<file path="src/rtl/adxl345_iic_scheduler.sv">
// rtl/adxl345_iic_scheduler.sv - shares one I2C master between a config port and an ADXL345 burst-read stream
module adxl345_iic_scheduler #(
    parameter logic [6:0] DEVICE_ADDR = 7'h53,
    parameter logic [7:0] DATA_PTR    = 8'h32,
    parameter int         BURST_LEN   = 6,
    parameter int         PERIOD      = 100000,
    parameter int         TIMEOUT     = 65535
) (
    input  logic        clk,
    input  logic        rst_n,
    input  logic        cfg_valid,
    output logic        cfg_ready,
    input  logic        cfg_rw,
    input  logic [7:0]  cfg_ptr,
    input  logic [7:0]  cfg_wdata,
    output logic [7:0]  cfg_rdata,
    output logic        cfg_done,
    output logic        cfg_err,
    input  logic        irq,
    input  logic        irq_en,
    input  logic        tmr_en,
    output logic [7:0]  m_tdata,
    output logic        m_tvalid,
    output logic        m_tlast,
    output logic [15:0] drop_cnt,
    output logic        cmd_valid,
    input  logic        cmd_ready,
    output logic [6:0]  cmd_addr,
    output logic        cmd_rw,
    output logic [7:0]  cmd_ptr,
    output logic [3:0]  cmd_len,
    output logic [7:0]  wr_data,
    output logic        wr_valid,
    input  logic        wr_ready,
    input  logic [7:0]  rd_data,
    input  logic        rd_valid,
    input  logic        cmp_done,
    input  logic        cmp_err
);

    localparam int         PW   = $clog2(PERIOD);
    localparam int         TW   = $clog2(TIMEOUT + 1);
    localparam logic [3:0] BLEN = 4'(BURST_LEN);

    typedef enum logic [2:0] {S_IDLE, S_CMD, S_WDATA, S_WAIT, S_DONE} state_t;

    state_t        state, state_n;
    logic          irq_s1, irq_s2, irq_d;
    logic [PW-1:0] tmr_cnt;
    logic [TW-1:0] tmo_cnt;
    logic [3:0]    byte_cnt;
    logic          stream_pend;
    logic          is_cfg, cfg_rw_q, err_q;
    logic [7:0]    cfg_ptr_q, cfg_wdata_q;
    logic          irq_rise, tmr_wrap, trig, take_cfg, take_stream, tmo_hit;

    assign irq_rise    = irq_s2 & ~irq_d;
    assign tmr_wrap    = tmr_en && (tmr_cnt == PW'(PERIOD - 1));
    assign trig        = (irq_rise & irq_en) | tmr_wrap;
    assign take_cfg    = (state == S_IDLE) && cfg_valid;
    assign take_stream = (state == S_IDLE) && !cfg_valid && stream_pend;
    // DONE is entered exactly TIMEOUT cycles after CMD entry
    assign tmo_hit     = (tmo_cnt == TW'(TIMEOUT - 1));

    always_ff @(posedge clk or negedge rst_n) begin
        if (!rst_n) begin
            state <= S_IDLE;
        end else begin
            state <= state_n;
        end
    end

    always_comb begin
        state_n   = state;
        cfg_ready = 1'b0;
        cmd_valid = 1'b0;
        cmd_addr  = 7'd0;
        cmd_rw    = 1'b0;
        cmd_ptr   = 8'd0;
        cmd_len   = 4'd0;
        wr_valid  = 1'b0;
        wr_data   = 8'd0;
        case (state)
            S_IDLE: begin
                if (cfg_valid) begin
                    cfg_ready = 1'b1;
                    state_n   = S_CMD;
                end else if (stream_pend) begin
                    state_n = S_CMD;
                end
            end
            S_CMD: begin
                cmd_valid = 1'b1;
                cmd_addr  = DEVICE_ADDR;
                cmd_rw    = is_cfg ? cfg_rw_q : 1'b1;
                cmd_ptr   = is_cfg ? cfg_ptr_q : DATA_PTR;
                cmd_len   = is_cfg ? 4'd1 : BLEN;
                if (tmo_hit) begin
                    state_n = S_DONE;
                end else if (cmd_ready) begin
                    state_n = (is_cfg && !cfg_rw_q) ? S_WDATA : S_WAIT;
                end
            end
            S_WDATA: begin
                wr_valid = 1'b1;
                wr_data  = cfg_wdata_q;
                if (tmo_hit) begin
                    state_n = S_DONE;
                end else if (wr_ready) begin
                    state_n = S_WAIT;
                end
            end
            S_WAIT: begin
                if (cmp_done || tmo_hit) begin
                    state_n = S_DONE;
                end
            end
            S_DONE:  state_n = S_IDLE;
            default: state_n = S_IDLE;
        endcase
    end

    always_ff @(posedge clk or negedge rst_n) begin
        if (!rst_n) begin
            irq_s1      <= 1'b0;
            irq_s2      <= 1'b0;
            irq_d       <= 1'b0;
            tmr_cnt     <= '0;
            tmo_cnt     <= '0;
            byte_cnt    <= 4'd0;
            stream_pend <= 1'b0;
            drop_cnt    <= 16'd0;
            is_cfg      <= 1'b0;
            cfg_rw_q    <= 1'b0;
            cfg_ptr_q   <= 8'd0;
            cfg_wdata_q <= 8'd0;
            err_q       <= 1'b0;
            cfg_rdata   <= 8'd0;
            cfg_done    <= 1'b0;
            cfg_err     <= 1'b0;
            m_tdata     <= 8'd0;
            m_tvalid    <= 1'b0;
            m_tlast     <= 1'b0;
        end else begin
            irq_s1 <= irq;
            irq_s2 <= irq_s1;
            irq_d  <= irq_s2;

            if (!tmr_en || tmr_wrap) begin
                tmr_cnt <= '0;
            end else begin
                tmr_cnt <= tmr_cnt + PW'(1);
            end

            // A trigger coinciding with consumption re-arms without counting as a drop
            if (take_stream) begin
                stream_pend <= trig;
            end else if (trig) begin
                stream_pend <= 1'b1;
                if (stream_pend && drop_cnt != 16'hFFFF) begin
                    drop_cnt <= drop_cnt + 16'd1;
                end
            end

            if (take_cfg) begin
                is_cfg      <= 1'b1;
                cfg_rw_q    <= cfg_rw;
                cfg_ptr_q   <= cfg_ptr;
                cfg_wdata_q <= cfg_wdata;
            end else if (take_stream) begin
                is_cfg <= 1'b0;
            end

            if (state == S_IDLE || state == S_DONE) begin
                tmo_cnt <= '0;
            end else begin
                tmo_cnt <= tmo_cnt + TW'(1);
            end

            if (state != S_DONE && state_n == S_DONE) begin
                err_q <= (state == S_WAIT && cmp_done) ? cmp_err : 1'b1;
            end

            m_tvalid <= 1'b0;
            m_tlast  <= 1'b0;
            if (state == S_IDLE) begin
                byte_cnt <= 4'd0;
            end else if (state == S_WAIT && rd_valid) begin
                if (is_cfg) begin
                    cfg_rdata <= rd_data;
                end else if (byte_cnt != BLEN) begin
                    m_tvalid <= 1'b1;
                    m_tdata  <= rd_data;
                    m_tlast  <= (byte_cnt == BLEN - 4'd1);
                    byte_cnt <= byte_cnt + 4'd1;
                end
            end

            cfg_done <= (state == S_DONE) && is_cfg;
            cfg_err  <= (state == S_DONE) && is_cfg && err_q;
        end
    end

endmodule

</file>
<file path="config.mk">
export PLATFORM = asap7
export DESIGN_NAME = adxl345_iic_scheduler
export DESIGN_NICKNAME = d
export VERILOG_FILES = /design/src/rtl/adxl345_iic_scheduler.sv
export SDC_FILE = /design/constraint.sdc
export NUM_CORES = 1
export LEC_CHECK = 0
export BUFFER_PORTS_ARGS = -buffer_cell BUFx2_ASAP7_75t_R
export CORE_MARGIN = 1
export CORE_UTILIZATION = 58
export CORNER = BC
export CTS_BUF_LIST = BUFx8_ASAP7_75t_R
export DETAILED_ROUTE_END_ITERATION = 10
export PLACE_DENSITY = 0.84
export SETUP_SLACK_MARGIN = 50.0
export SYNTH_ARGS = -nofsm -noshare
export SYNTH_HDL_FRONTEND = slang
export SYNTH_SLANG_ARGS = --single-unit
</file>
<file path="constraint.sdc">
# times in ps, capacitances in fF
create_clock -name clk -period 580 [get_ports clk]
set_input_delay 58 -clock clk [delete_from_list [all_inputs] [get_ports clk]]
set_output_delay 58 -clock clk [all_outputs]
set_load 0.5 [all_outputs]
</file>
# After elaboration in Yosys (flattened, before gate mapping)
# Cells that the tools add are included.
[totals]
reg_bits = 99
latchBits = 0
mem_bits_rw = 0
rom_bits = 0
inputBits = 36
out_inout_bits = 67
wordCells = 109
n_memories = 0
[op_classes]
n_addsub = 4
mul = 0
div = 0
order_cmp = 0
n_eq_ne = 12
n_shift = 0
n_mux = 40
bitwise = 7
reduce_logical = 26
[op_table]
columns = ["op", "count"]
rows = [
  ["16-bit by 1-bit adder with 16-bit output, second input constant", 2],
  ["3-bit 2-to-1 mux", 9],
  ["8-bit 2-to-1 mux", 3],
  ["1-bit 2-to-1 mux", 20],
  ["17-bit by 1-bit adder with 17-bit output, second input constant", 1],
  ["17-bit equality test, second input constant", 1],
  ["17-bit 2-to-1 mux", 1],
  ["16-bit equality test, second input constant", 1],
  ["16-bit 2-to-1 mux", 1],
  ["4-bit 2-to-1 mux", 4],
  ["16-bit inequality test, second input constant", 1],
  ["3-bit case mux with 4 select lines", 1],
  ["1-bit logical AND", 11],
  ["3-bit AND reduction", 3],
  ["2-bit nonzero test", 4],
  ["7-bit 2-to-1 mux", 1],
  ["3-bit by 2-bit equality test with 1-bit output, second input constant", 2],
  ["3-bit equality test, second input constant", 2],
  ["4-bit by 1-bit adder with 4-bit output, second input constant", 1],
  ["4-bit by 3-bit equality test with 1-bit output, second input constant", 1],
  ["4-bit by 3-bit inequality test with 1-bit output, second input constant", 1],
  ["1-bit inverter", 4],
  ["4-bit AND reduction", 1],
  ["3-bit by 1-bit equality test with 1-bit output, second input constant", 1],
  ["7 further kinds", 12],
]

# Depth between registers and ports, before layout
# Gate-level depths: netlist of run 1.
[logic_depth]
depth_word = 8
depth_mapped = 8
depth_no_buf = 6

# Worst setup path before layout of run 1
# OpenSTA, ideal clock, no wires.
[synth_timing]
kind = "register to register"
from = "reg tmr_cnt[0]"
to = "reg drop_cnt[9]"
arrival_time_ps = 230.8
required_time_ps = 564.8
setup_slack_ps = 334.0
path_stages_with_launch = 8
n_path_buf = 1
cell_sequence = "DFFASRHQNx1 OR5x2 OR4x1 OA22x2 OR2x2 BUFx6f OR5x1 XNOR2x1"
[synth_between]
elab_chain_len = 4
[synth_rtl]
columns = ["element", "line", "source"]
rows = [
  ["start: declaration", "49", "logic [PW-1:0] tmr_cnt;"],
  ["start signal: assignment", "152", "tmr_cnt <= tmr_cnt + PW'(1);"],
  ["17-bit equality test", "58", "assign tmr_wrap = tmr_en && (tmr_cnt == PW'(PERIOD - 1));"],
  ["1-bit logical AND", "58", ""],
  ["1-bit OR", "59", "assign trig = (irq_rise & irq_en) | tmr_wrap;"],
  ["3-bit AND reduction (no source line)", "--", ""],
  ["end signal: assignment", "161", "drop_cnt <= drop_cnt + 16'd1;"],
  ["end: declaration", "25", "output logic [15:0] drop_cnt,"],
]
# Every way passes these cells.
# A chain may end at the register's enable or synchronous reset.

# Worst setup path in the final report of run 1
[layout_timing]
from = "reg state[1]"
to = "out cfg_ready"
[layout_between]
elab_chain_len = 2
[layout_rtl]
columns = ["element", "line", "source"]
rows = [
  ["start: declaration", "47", "state_t state, state_n;"],
  ["start signal: assignment", "69", "state <= state_n;"],
  ["3-bit logical NOT", "83", "case (state)"],
  ["1-bit 2-to-1 mux", "83", ""],
  ["end: declaration", "12", "output logic cfg_ready,"],
]
# Every way passes these cells.

==> reports/metrics.csv, run 1 <==
stage;metric;value;unit
placement;dpl.cell_count;718;
clock_tree;clkTransAtPathRegs;15;ps
finish;utilization;71.0;%
yosys;synth_comb_area_leader;simple AND/OR/NAND/NOR gates;
finish;diodes;0;
floorplanning;boundaryPins;103;
routing;drc;0;
sta;finalSetupTns;0;ps
yosys;yosys_warnings;1;
clock_tree;cts_tree;done;
critical_path;setup.worst_path.start_class;flop;
yosys;yosys.area.top_type;DFFASRHQNx1;
yosys;synthCells;466;
placement;port_buffers;98;
clock_tree;postCtsSetupBuffers;0;
flow_run;max_cap_viol_count;0;
power_and_ir_drop;finalPower;830;uW
power_and_ir_drop;power.switching;289;uW
clock_tree;cts-hold-fix-buffers;0;
yosys;ys_ff_latch;99;
yosys;yosys-top-cells-area;DFFASRHQNx1, NAND2x1, NOR2x1, INVx1, AND3x1;
sta;fin_crit;285;ps
sta;rsz0062_at_grt;false;
yosys;syn_avg_cell_area;0.148;sq um
yosys;postSynth.asyncResetShare;100;%
routing;avgViaCountPerCell;6.20;
sta;setup_viol;0;
floorplanning;die_area;167;sq um
placement;gp_congestion;0.560;
routing;drtIter0Drc;101;
placement;place_area;81.1;sq um
global_route;grt.overflow.total;0;
routing;vias;4554;
finish;stdcell_count;734;
yosys;synthAdderAreaFrac;0;%
finish;final_area;83.2;sq um
run_status;status;completed;
power_and_ir_drop;leakagePower;37.7;nW
floorplanning;die_h;12.9;um
finish;drive_above_1_share;27.7;%
routing;firstDrtPassIters;3;
yosys;yosysMostFrequentCell;DFFASRHQNx1;
sta;skew;2.65;ps
floorplanning;num_rows;40;
global_route;busiest_layer;M2;
sta;holdWs;13.8;ps
sta;worst_pin_slew;155;ps
sta;hold_viol;0;
global_route;grt_use_m2;18.9;%
min_path;min_path_type;in -> reg;
global_route;grt_max_degree;72;
clock_tree;cts_resized;0;
critical_path;cp-end-kind;output port;
clock_tree;numCtsBuffers;9;
sta;fmax;3510;MHz
floorplanning;initial_core_util;59.0;%
finish;layout.nets;685;
yosys;ys.flop_type;DFFASRHQNx1;
placement;dp_hpwl;902;um
global_route;track_usage;9.12;%
clock_tree;clockRootBuffer;BUFx8;
yosys;synth-compound-area-share;8.11;%
yosys;synth_xor_area_share;4.02;%
clock_tree;clockBufferDepth;2;
global_route;first_global_vias;4568;
power_and_ir_drop;p_sw_share;34.8;%
yosys;synthDistinctLibCells;31;
critical_path;regToRegSetupSlack;322;ps
clock_tree;cts.sinks;99;
sta;post-route-period-util;49.1;%
power_and_ir_drop;power.share.sequential;42.9;%
routing;final_antenna_net_count;0;
global_route;grt_pass1_wl;2000;um
finish;area_growth;20.2;%
floorplanning;core;117;sq um
global_route;m3_usage;18.0;%
critical_path;worstPathMaxFanout;36;
yosys;yosysTopAreaCellShare;54.2;%
routing;wl_per_cell;1.62;um
yosys;yosysSeqAreaShare;54.2;%
power_and_ir_drop;comb_power_share;36.8;%
critical_path;cp.arrival;227;ps
global_route;grtUsagem4;3.46;%
yosys;netlist_area;69.2;sq um
power_and_ir_drop;clockPowerShare;20.3;%
routing;wirelength;1190;um
power_and_ir_drop;ir_drop;0.00446;V
yosys;synth_commonest_cells;DFFASRHQNx1, INVx1, NAND2x1;
critical_path;critPathKind;reg -> out;
placement;preCtsSetupSlack;325;ps
sta;slew_headroom;51.5;%
yosys;synthSimpleGateAreaFrac;26.3;%
clock_tree;insertion_delay;42;ps
sta;fin_ws;295;ps
power_and_ir_drop;cellPowerDensity;9980;mW/mm^2
floorplanning;chipWidth;12.9;um
sta;drv_slew;0;
power_and_ir_drop;intPower;541;uW
critical_path;required;522;ps
clock_tree;cts_max_level;3;
[worst max-delay path, cell delays in order (launching register included)]
cell and delay, ps:
DFFASRHQNx1 61, AND3x1 31, AND2x2 60, BUFx2 27
[final timing paths]
path | start | endpoint | cells past startpoint
min in group asynchronous | rst_n | cfg_ptr_q[3] | 1
hold reg to reg | irq_s1 | irq_s2 | 1
setup / recovery | state[1] | cfg_ready | 3
setup reg to reg | tmr_cnt[0] | drop_cnt[9] | 6
max in group asynchronous | rst_n | m_tlast | 2
hold / removal | irq | irq_s1 | 1
[area by class of cell]
type	instances	area, sq um
Inverter	66	2.89
Clock inverter	6	0.379
Clock buffer	10	1.75
Tie cell	103	4.51
Sequential cell	99	37.5
Fill cell	597	34.0
Timing Repair Buffer	99	7.23
Tap cell	80	2.33
Multi-Input combinational cell	271	26.6
[metal layers]
metal	vias up	share of wire, %	routed length [um]
M1	1758	-	-
M2	2445	34	404
M3	275	49	579
M4	76	11	127
M5	0	6.3	75
M6	0	0	0
M7	-	0	0
[power by group through the flow]
stage	sequential [mW]	clock [mW]	combinational, mW
floorplan	0.348	0	0.244
global placement	0.359	0	0.302
detailed placement	0.361	0	0.306
CTS	0.357	0.169	0.307
global route	0.361	0.177	0.322
finish	0.356	0.168	0.306
[sequential cells by signal, indices dropped and copies added, names as in the netlist, 3 cells and up]
name,cells
cfg_ptr_q,8
byte_cnt,4
m_tdata,8
tmo_cnt,16
cfg_wdata_q,8
state,3
drop_cnt,16
tmr_cnt,17
cfg_rdata,8
[cell families after synthesis]
family	after synthesis
other cells	2
flops	99
buf+inv	94
compound gates	56
simple gates	198
xor+xnor	17
[cells in the final DEF (no fill, tap or decap), drive strengths merged]
master and instances:
DFFASRHQN 99, INV 72, OA21 17, XNOR2 13, NOR2 36, OR4 13
NOR3 1, OR5 14, OA22 1, AND4 3, NAND2 44, OR3 28
OAI21 8, AO21 26, OR2 15, AO222 1, BUF 109, TIELO 4
OA211 2, AND2 13, TIEHI 99, AND3 31, XOR2 4, AOI21 1
Power figures use the tool's default switching activity.
==> inputs of run 2 (changes only) <==
Clock period 580 ps to 270 ps, I/O delays scaled along.
==> reports/metrics.csv, run 2 (synthesis results as in run 1) <==
stage;metric;value;unit;change
min_path;min_path_type;in -> async;;was in -> reg
clock_tree;cts_tree;done;;unchanged
sta;rsz0062_at_grt;true;;was false
power_and_ir_drop;comb_power_share;41.5;%;was 36.8%
routing;vias;5135;;was 4554
placement;gp_congestion;0.577;;was 0.560
clock_tree;clockRootBuffer;BUFx8;;unchanged
routing;wl_per_cell;1.73;um;was 1.62 um
sta;skew;3.59;ps;was 2.65 ps
finish;area_growth;29.6;%;was 20.2%
clock_tree;numCtsBuffers;9;;unchanged
critical_path;cp.arrival;263;ps;was 227 ps
power_and_ir_drop;finalPower;1.91;mW;was 830 uW
clock_tree;insertion_delay;43;ps;was 42 ps
finish;stdcell_count;805;;was 734
floorplanning;chipWidth;12.9;um;unchanged
sta;slew_headroom;65.3;%;was 51.5%
power_and_ir_drop;power.share.sequential;38.5;%;was 42.9%
floorplanning;num_rows;40;;unchanged
sta;holdWs;1.39;ps;was 13.8 ps
critical_path;regToRegSetupSlack;36;ps;was 322 ps
power_and_ir_drop;intPower;1.23;mW;was 541 uW
global_route;grt.overflow.total;0;;unchanged
critical_path;worstPathMaxFanout;5;;was 36
global_route;grt_pass1_wl;2270;um;was 2000 um
sta;fmax;4280;MHz;
run_status;status;completed;;unchanged
placement;place_area;82.1;sq um;was 81.1 sq um
finish;reg_top3;tmr_cnt: 17 flops, drop_cnt: 16 flops, tmo_cnt: 16 flops;;unchanged
sta;setup_viol;0;;unchanged
sta;worst_pin_slew;111;ps;was 155 ps
finish;final_area;89.7;sq um;was 83.2 sq um
power_and_ir_drop;power.switching;675;uW;was 289 uW
global_route;track_usage;10.5;%;was 9.12%
floorplanning;boundaryPins;103;;unchanged
clock_tree;clkTransAtPathRegs;15;ps;about the same
critical_path;setup.worst_path.start_class;flop;;unchanged
floorplanning;core;117;sq um;unchanged
sta;finalSetupTns;0;ps;unchanged
routing;drc;0;;unchanged
routing;avgViaCountPerCell;6.38;;was 6.20
floorplanning;initial_core_util;59.0;%;unchanged
power_and_ir_drop;ir_drop;0.0109;V;was 0.00446 V
power_and_ir_drop;leakagePower;45.1;nW;was 37.7 nW
global_route;first_global_vias;4792;;was 4568
clock_tree;cts_max_level;3;;unchanged
flow_run;max_cap_viol_count;0;;unchanged
finish;largest-register;tmr_cnt;;unchanged
power_and_ir_drop;p_sw_share;35.4;%;was 34.8%
floorplanning;die_h;12.9;um;unchanged
finish;largest_register_ffs;17;;unchanged
finish;final_common_cell;BUFx2;;
routing;drtIter0Drc;132;;was 101
critical_path;critPathKind;reg -> reg;;was reg -> out
placement;dpl.cell_count;729;;was 718
power_and_ir_drop;cellPowerDensity;21300;mW/mm^2;was 9980 mW/mm^2
finish;diodes;0;;unchanged
finish;mostFrequentLayoutCells;BUFx2, DFFASRHQNx1, TIEHIx1, INVx1, NAND2x1;;was DFFASRHQNx1, TIEHIx1, BUFx2, INVx1, NAND2x1
finish;utilization;76.5;%;was 71.0%
power_and_ir_drop;clockPowerShare;19.9;%;was 20.3%
clock_tree;clockBufferDepth;2;;unchanged
routing;wl_m2;470;um;was 404 um
finish;drive_above_1_share;35.6;%;was 27.7%
placement;port_buffers;98;;unchanged
critical_path;required;299;ps;was 522 ps
routing;final_antenna_net_count;0;;unchanged
sta;fin_ws;36.2;ps;was 295 ps
finish;fillCellCount;528;;was 597
routing;firstDrtPassIters;4;;was 3
clock_tree;cts.sinks;99;;unchanged
sta;post-route-period-util;86.6;%;
finish;layout.nets;756;;was 685
sta;fin_crit;234;ps;
routing;wl_m3;700;um;was 579 um
routing;wirelength;1390;um;was 1190 um
routing;m4WireLength;177;um;was 127 um
placement;preCtsSetupSlack;25.5;ps;was 325 ps
critical_path;cp-end-kind;flop;;was output port
sta;hold_viol;0;;unchanged
floorplanning;die_area;167;sq um;unchanged
placement;dp_hpwl;955;um;was 902 um
sta;drv_slew;0;;unchanged
global_route;grt_max_degree;51;;was 72
run 2: cell type report:
| class | count | area [sq um] | share of cell area [%] |
|---|---|---|---|
| Sequential cell | 99 | 37.5 | 41.8 |
| Clock buffer | 10 | 1.75 | 1.95 |
| Inverter | 66 | 2.92 | 3.25 |
| Multi-Input combinational cell | 273 | 27.2 | 30.3 |
| Timing Repair Buffer | 168 | 13.0 | 14.5 |
| Tie cell | 103 | 4.51 | 5.02 |
| Tap cell | 80 | 2.33 | 2.60 |
| Clock inverter | 6 | 0.496 | 0.553 |
run 2: layer usage:
layer | share of wire [%] | vias up | track usage [%]
M1 | - | 1903 | -
M2 | 34 | 2795 | 23.1
M3 | 50 | 381 | 20.8
M4 | 13 | 56 | 4.45
M5 | 3.2 | 0 | 3.55
M6 | 0 | 0 | 0
M7 | 0 | - | 0
run 2: final timing paths:
path                              start             end  depth (start not counted)
max in group asynchronous         rst_n    cfg_ptr_q[4]                          3
max                          tmr_cnt[0]    drop_cnt[12]                          6
min                               rst_n     drop_cnt[3]                          2
min in group clk           cfg_wdata[0]  cfg_wdata_q[0]                          4
max reg2reg                  tmr_cnt[0]    drop_cnt[12]                          6
min reg2reg                      irq_s1          irq_s2                          1
run 2: worst max-delay path, cell delays in order, from the launching register on:
cell	delay [ps]
DFFASRHQNx1	44
OR5x2	46
OR4x1	28
OA22x2	25
OR4x1	29
OR3x1	24
XNOR2x2	22
run 2: timing repair:
item,in CTS,in global routing
endpoints found under the hold margin,50,1
setup endpoints to repair,43,33
pin swaps,20,10
hold buffers,27,1
setup buffers,26,4
resized for setup,8,2
gates cloned,2,0
run 2: power by group through the flow:
stage / Sequential [mW] / Combinational, mW / Clock [mW]
6_report: 0.735 / 0.793 / 0.380
5_1_grt: 0.743 / 0.830 / 0.397
4_1_cts: 0.734 / 0.782 / 0.380
3_5_place_dp: 0.758 / 0.706 / 0
3_3_place_gp: 0.755 / 0.694 / 0
2_1_floorplan: 0.748 / 0.524 / 0
==> inputs of run 3 (changes only) <==
Settings changed: CORE_UTILIZATION 58 to 52, PLACE_DENSITY 0.84 to 0.8.
Clock period 270 ps to 195 ps, I/O delays scaled along.
==> reports/metrics.csv, run 3 (synthesis results as in run 1) <==
stage;metric;value;unit;change
floorplanning;boundaryPins;103;;unchanged
min_path;min_path_type;in -> reg;;was in -> async
finish;area_growth;52.5;%;was 29.6%
global_route;track_usage;11.4;%;was 10.5%
clock_tree;clockBufferDepth;2;;unchanged
power_and_ir_drop;ir_drop;0.0115;V;was 0.0109 V
finish;diodes;0;;unchanged
sta;post-route-period-util;117;%;was 86.6%
finish;drive_above_1_share;50.4;%;was 35.6%
power_and_ir_drop;power.share.sequential;32.8;%;was 38.5%
global_route;grt_max_degree;30;;was 51
critical_path;cp-end-kind;flop;;unchanged
clock_tree;clockRootBuffer;BUFx8;;unchanged
finish;final_common_cell;BUFx3;;was BUFx2
sta;setup_viol;65;;was 0
critical_path;setup.worst_path.start_class;flop;;unchanged
routing;drc;0;;unchanged
critical_path;r2r_cells;7;;was 6
power_and_ir_drop;p_sw_share;35.3;%;was 35.4%
run_status;status;complete, but fails checks;;was completed
power_and_ir_drop;finalPower;3.27;mW;was 1.91 mW
clock_tree;numCtsBuffers;9;;unchanged
critical_path;r2r_start;tmr_cnt[1];;was tmr_cnt[0]
sta;skew;2.53;ps;was 3.59 ps
finish;utilization;80.9;%;was 76.5%
sta;holdWs;2.48;ps;was 1.39 ps
routing;vias;5919;;was 5135
placement;preCtsSetupSlack;-30.1;ps;was 25.5 ps
critical_path;critPathKind;reg -> reg;;unchanged
critical_path;critical_path.cell_chain;OR5x2 > BUFx3 > OR3x2 > OR3x1 > OR3x1 > NAND2x1 > AND3x1;;was OR5x2 > OR4x1 > OA22x2 > OR4x1 > OR3x1 > XNOR2x2
placement;port_buffers;98;;unchanged
power_and_ir_drop;leakagePower;66.5;nW;was 45.1 nW
floorplanning;die_area;183;sq um;was 167 sq um
routing;drtIter0Drc;176;;was 132
critical_path;crit_end;tmr_cnt[11];;was drop_cnt[12]
floorplanning;die_h;13.5;um;was 12.9 um
sta;fmax;4370;MHz;was 4280 MHz
routing;wirelength;1810;um;was 1390 um
routing;firstDrtPassIters;4;;unchanged
critical_path;r2r-end;tmr_cnt[11];;was drop_cnt[12]
critical_path;worstPathMaxFanout;4;;was 5
floorplanning;num_rows;42;;was 40
routing;avgViaCountPerCell;6.54;;was 6.38
routing;final_antenna_net_count;0;;unchanged
floorplanning;core;130;sq um;was 117 sq um
placement;gp_congestion;0.553;;was 0.577
finish;stdcell_count;905;;was 805
critical_path;required;223;ps;was 299 ps
global_route;grt_pass1_wl;2640;um;was 2270 um
clock_tree;cts_tree;done;;unchanged
floorplanning;initial_core_util;53.1;%;was 59.0%
power_and_ir_drop;clockPowerShare;15.5;%;was 19.9%
floorplanning;chipWidth;13.5;um;was 12.9 um
clock_tree;cts.sinks;99;;unchanged
power_and_ir_drop;power.switching;1.15;mW;was 675 uW
finish;layout.nets;852;;was 756
sta;rsz0062_at_grt;true;;unchanged
finish;largest_register_ffs;17;;unchanged
global_route;grt.overflow.total;0;;unchanged
sta;fin_crit;229;ps;was 234 ps
flow_run;max_cap_viol_count;0;;unchanged
routing;wl_m3;982;um;was 700 um
power_and_ir_drop;comb_power_share;51.8;%;was 41.5%
clock_tree;clkTransAtPathRegs;14;ps;was 15 ps
power_and_ir_drop;intPower;2.12;mW;was 1.23 mW
finish;reg_top3;tmr_cnt: 17 flops, drop_cnt: 16 flops, tmo_cnt: 16 flops;;unchanged
sta;hold_viol;0;;unchanged
critical_path;regToRegSetupSlack;-34;ps;was 36 ps
sta;worst_pin_slew;93.1;ps;was 111 ps
placement;dp_hpwl;1050;um;was 955 um
routing;wl_per_cell;2.00;um;was 1.73 um
finish;mostFrequentLayoutCells;BUFx3, DFFASRHQNx1, TIEHIx1, BUFx2, INVx1;;was BUFx2, DFFASRHQNx1, TIEHIx1, INVx1, NAND2x1
routing;m4WireLength;195;um;was 177 um
run_status;violations;setup timing;;
critical_path;cp.arrival;257;ps;was 263 ps
sta;fin_ws;-34.0;ps;was 36.2 ps
placement;dpl.cell_count;791;;was 729
critical_path;critPathLaunch;tmr_cnt[1];;was tmr_cnt[0]
critical_path;max_stage_delay;43;ps;was 46 ps
global_route;first_global_vias;5480;;was 4792
sta;drv_slew;0;;unchanged
sta;slew_headroom;70.9;%;was 65.3%
clock_tree;insertion_delay;42;ps;was 43 ps
critical_path;crit_top_cell;OR3x1;;was OR4x1
routing;wl_m2;559;um;was 470 um
critical_path;slowest_stage;DFFASRHQNx1;;was OR5x2
clock_tree;cts_max_level;3;;unchanged
power_and_ir_drop;cellPowerDensity;31000;mW/mm^2;was 21300 mW/mm^2
finish;largest-register;tmr_cnt;;unchanged
-- run 3: cell types whose count changed in the layout (fill, tap and decap cells not counted), moves of 27 or more --
| cell | before | now |
|---|---|---|
| BUFx2 | 126 | 99 |
| BUFx3 | 40 | 116 |
| BUFx6f | 2 | 41 |
| NOR2x1 | 36 | 5 |
| NOR2x2 | 0 | 31 |
-- run 3: routing by layer --
metal / vias up / track usage [%] / part of all wire, %
M7: - / 0 / 0
M6: 0 / 0 / 0
M5: 0 / 4.25 / 4.2
M4: 84 / 3.40 / 11
M3: 508 / 23.8 / 54
M2: 3237 / 24.3 / 31
M1: 2090 / - / -
-- run 3: power groups by stage --
stage | Combinational, mW | Clock [mW] | Sequential [mW]
after floorplan | 0.856 | 0 | 1.05
after global routing | 1.75 | 0.530 | 1.08
after global placement | 1.13 | 0 | 1.04
after detailed placement | 1.15 | 0 | 1.04
final | 1.69 | 0.506 | 1.07
after CTS | 1.50 | 0.505 | 1.05
-- run 3: critical path: cells and delay by family, from the launching register on --
family                 cells  cell delay (ps)
buffers and inverters      1               18
and+or+nand+nor            6              152
DFF                        1               43
-- run 3: stage by stage --
| stage | cell area (sq um) | setup TNS (ps) |
|---|---|---|
| 5_1_grt | 106 | -1035 |
| 3_5_place_dp | 88.7 | -486 |
| 4_1_cts | 102 | -584 |
| 6_report | 106 | -773 |
| 3_3_place_gp | 88.7 | -438 |
| 2_1_floorplan | 76.3 | -733 |
-- run 3: worst min path at each step --
| stage | start | end | slack (ps) | cells after the start |
|---|---|---|---|---|
| 2_1_floorplan | rst_n | byte_cnt[0] | 3 | 0 |
| 3_3_place_gp | irq | irq_s1 | 21 | 1 |
| 3_5_place_dp | irq | irq_s1 | 21 | 1 |
| 4_1_cts | cfg_wdata[5] | cfg_wdata_q[5] | 0.03 | 3 |
| 5_1_grt | rd_data[1] | m_tdata[1] | 0.4 | 3 |
| 6_report | cfg_ptr[0] | cfg_ptr_q[0] | 2 | 3 |
-- run 3: layout make-up --
class                      count  area (sq um)
fill                         459          24.9
tap                           84          2.45
timing repair buffer         266          25.7
sequential                    99          37.5
clock inverter                 6         0.379
inverter                      66          3.19
clock buffer                  10          1.75
tie                          103          4.51
multi-input combinational    271          30.1
-- run 3: timing repair --
action	4_1_cts	5_1_grt
hold buffers	32	2
setup endpoints to repair	120	130
resized for setup	113	52
hold endpoints to repair	56	2
gates cloned	7	0
setup buffers	38	19
pin swaps	41	28
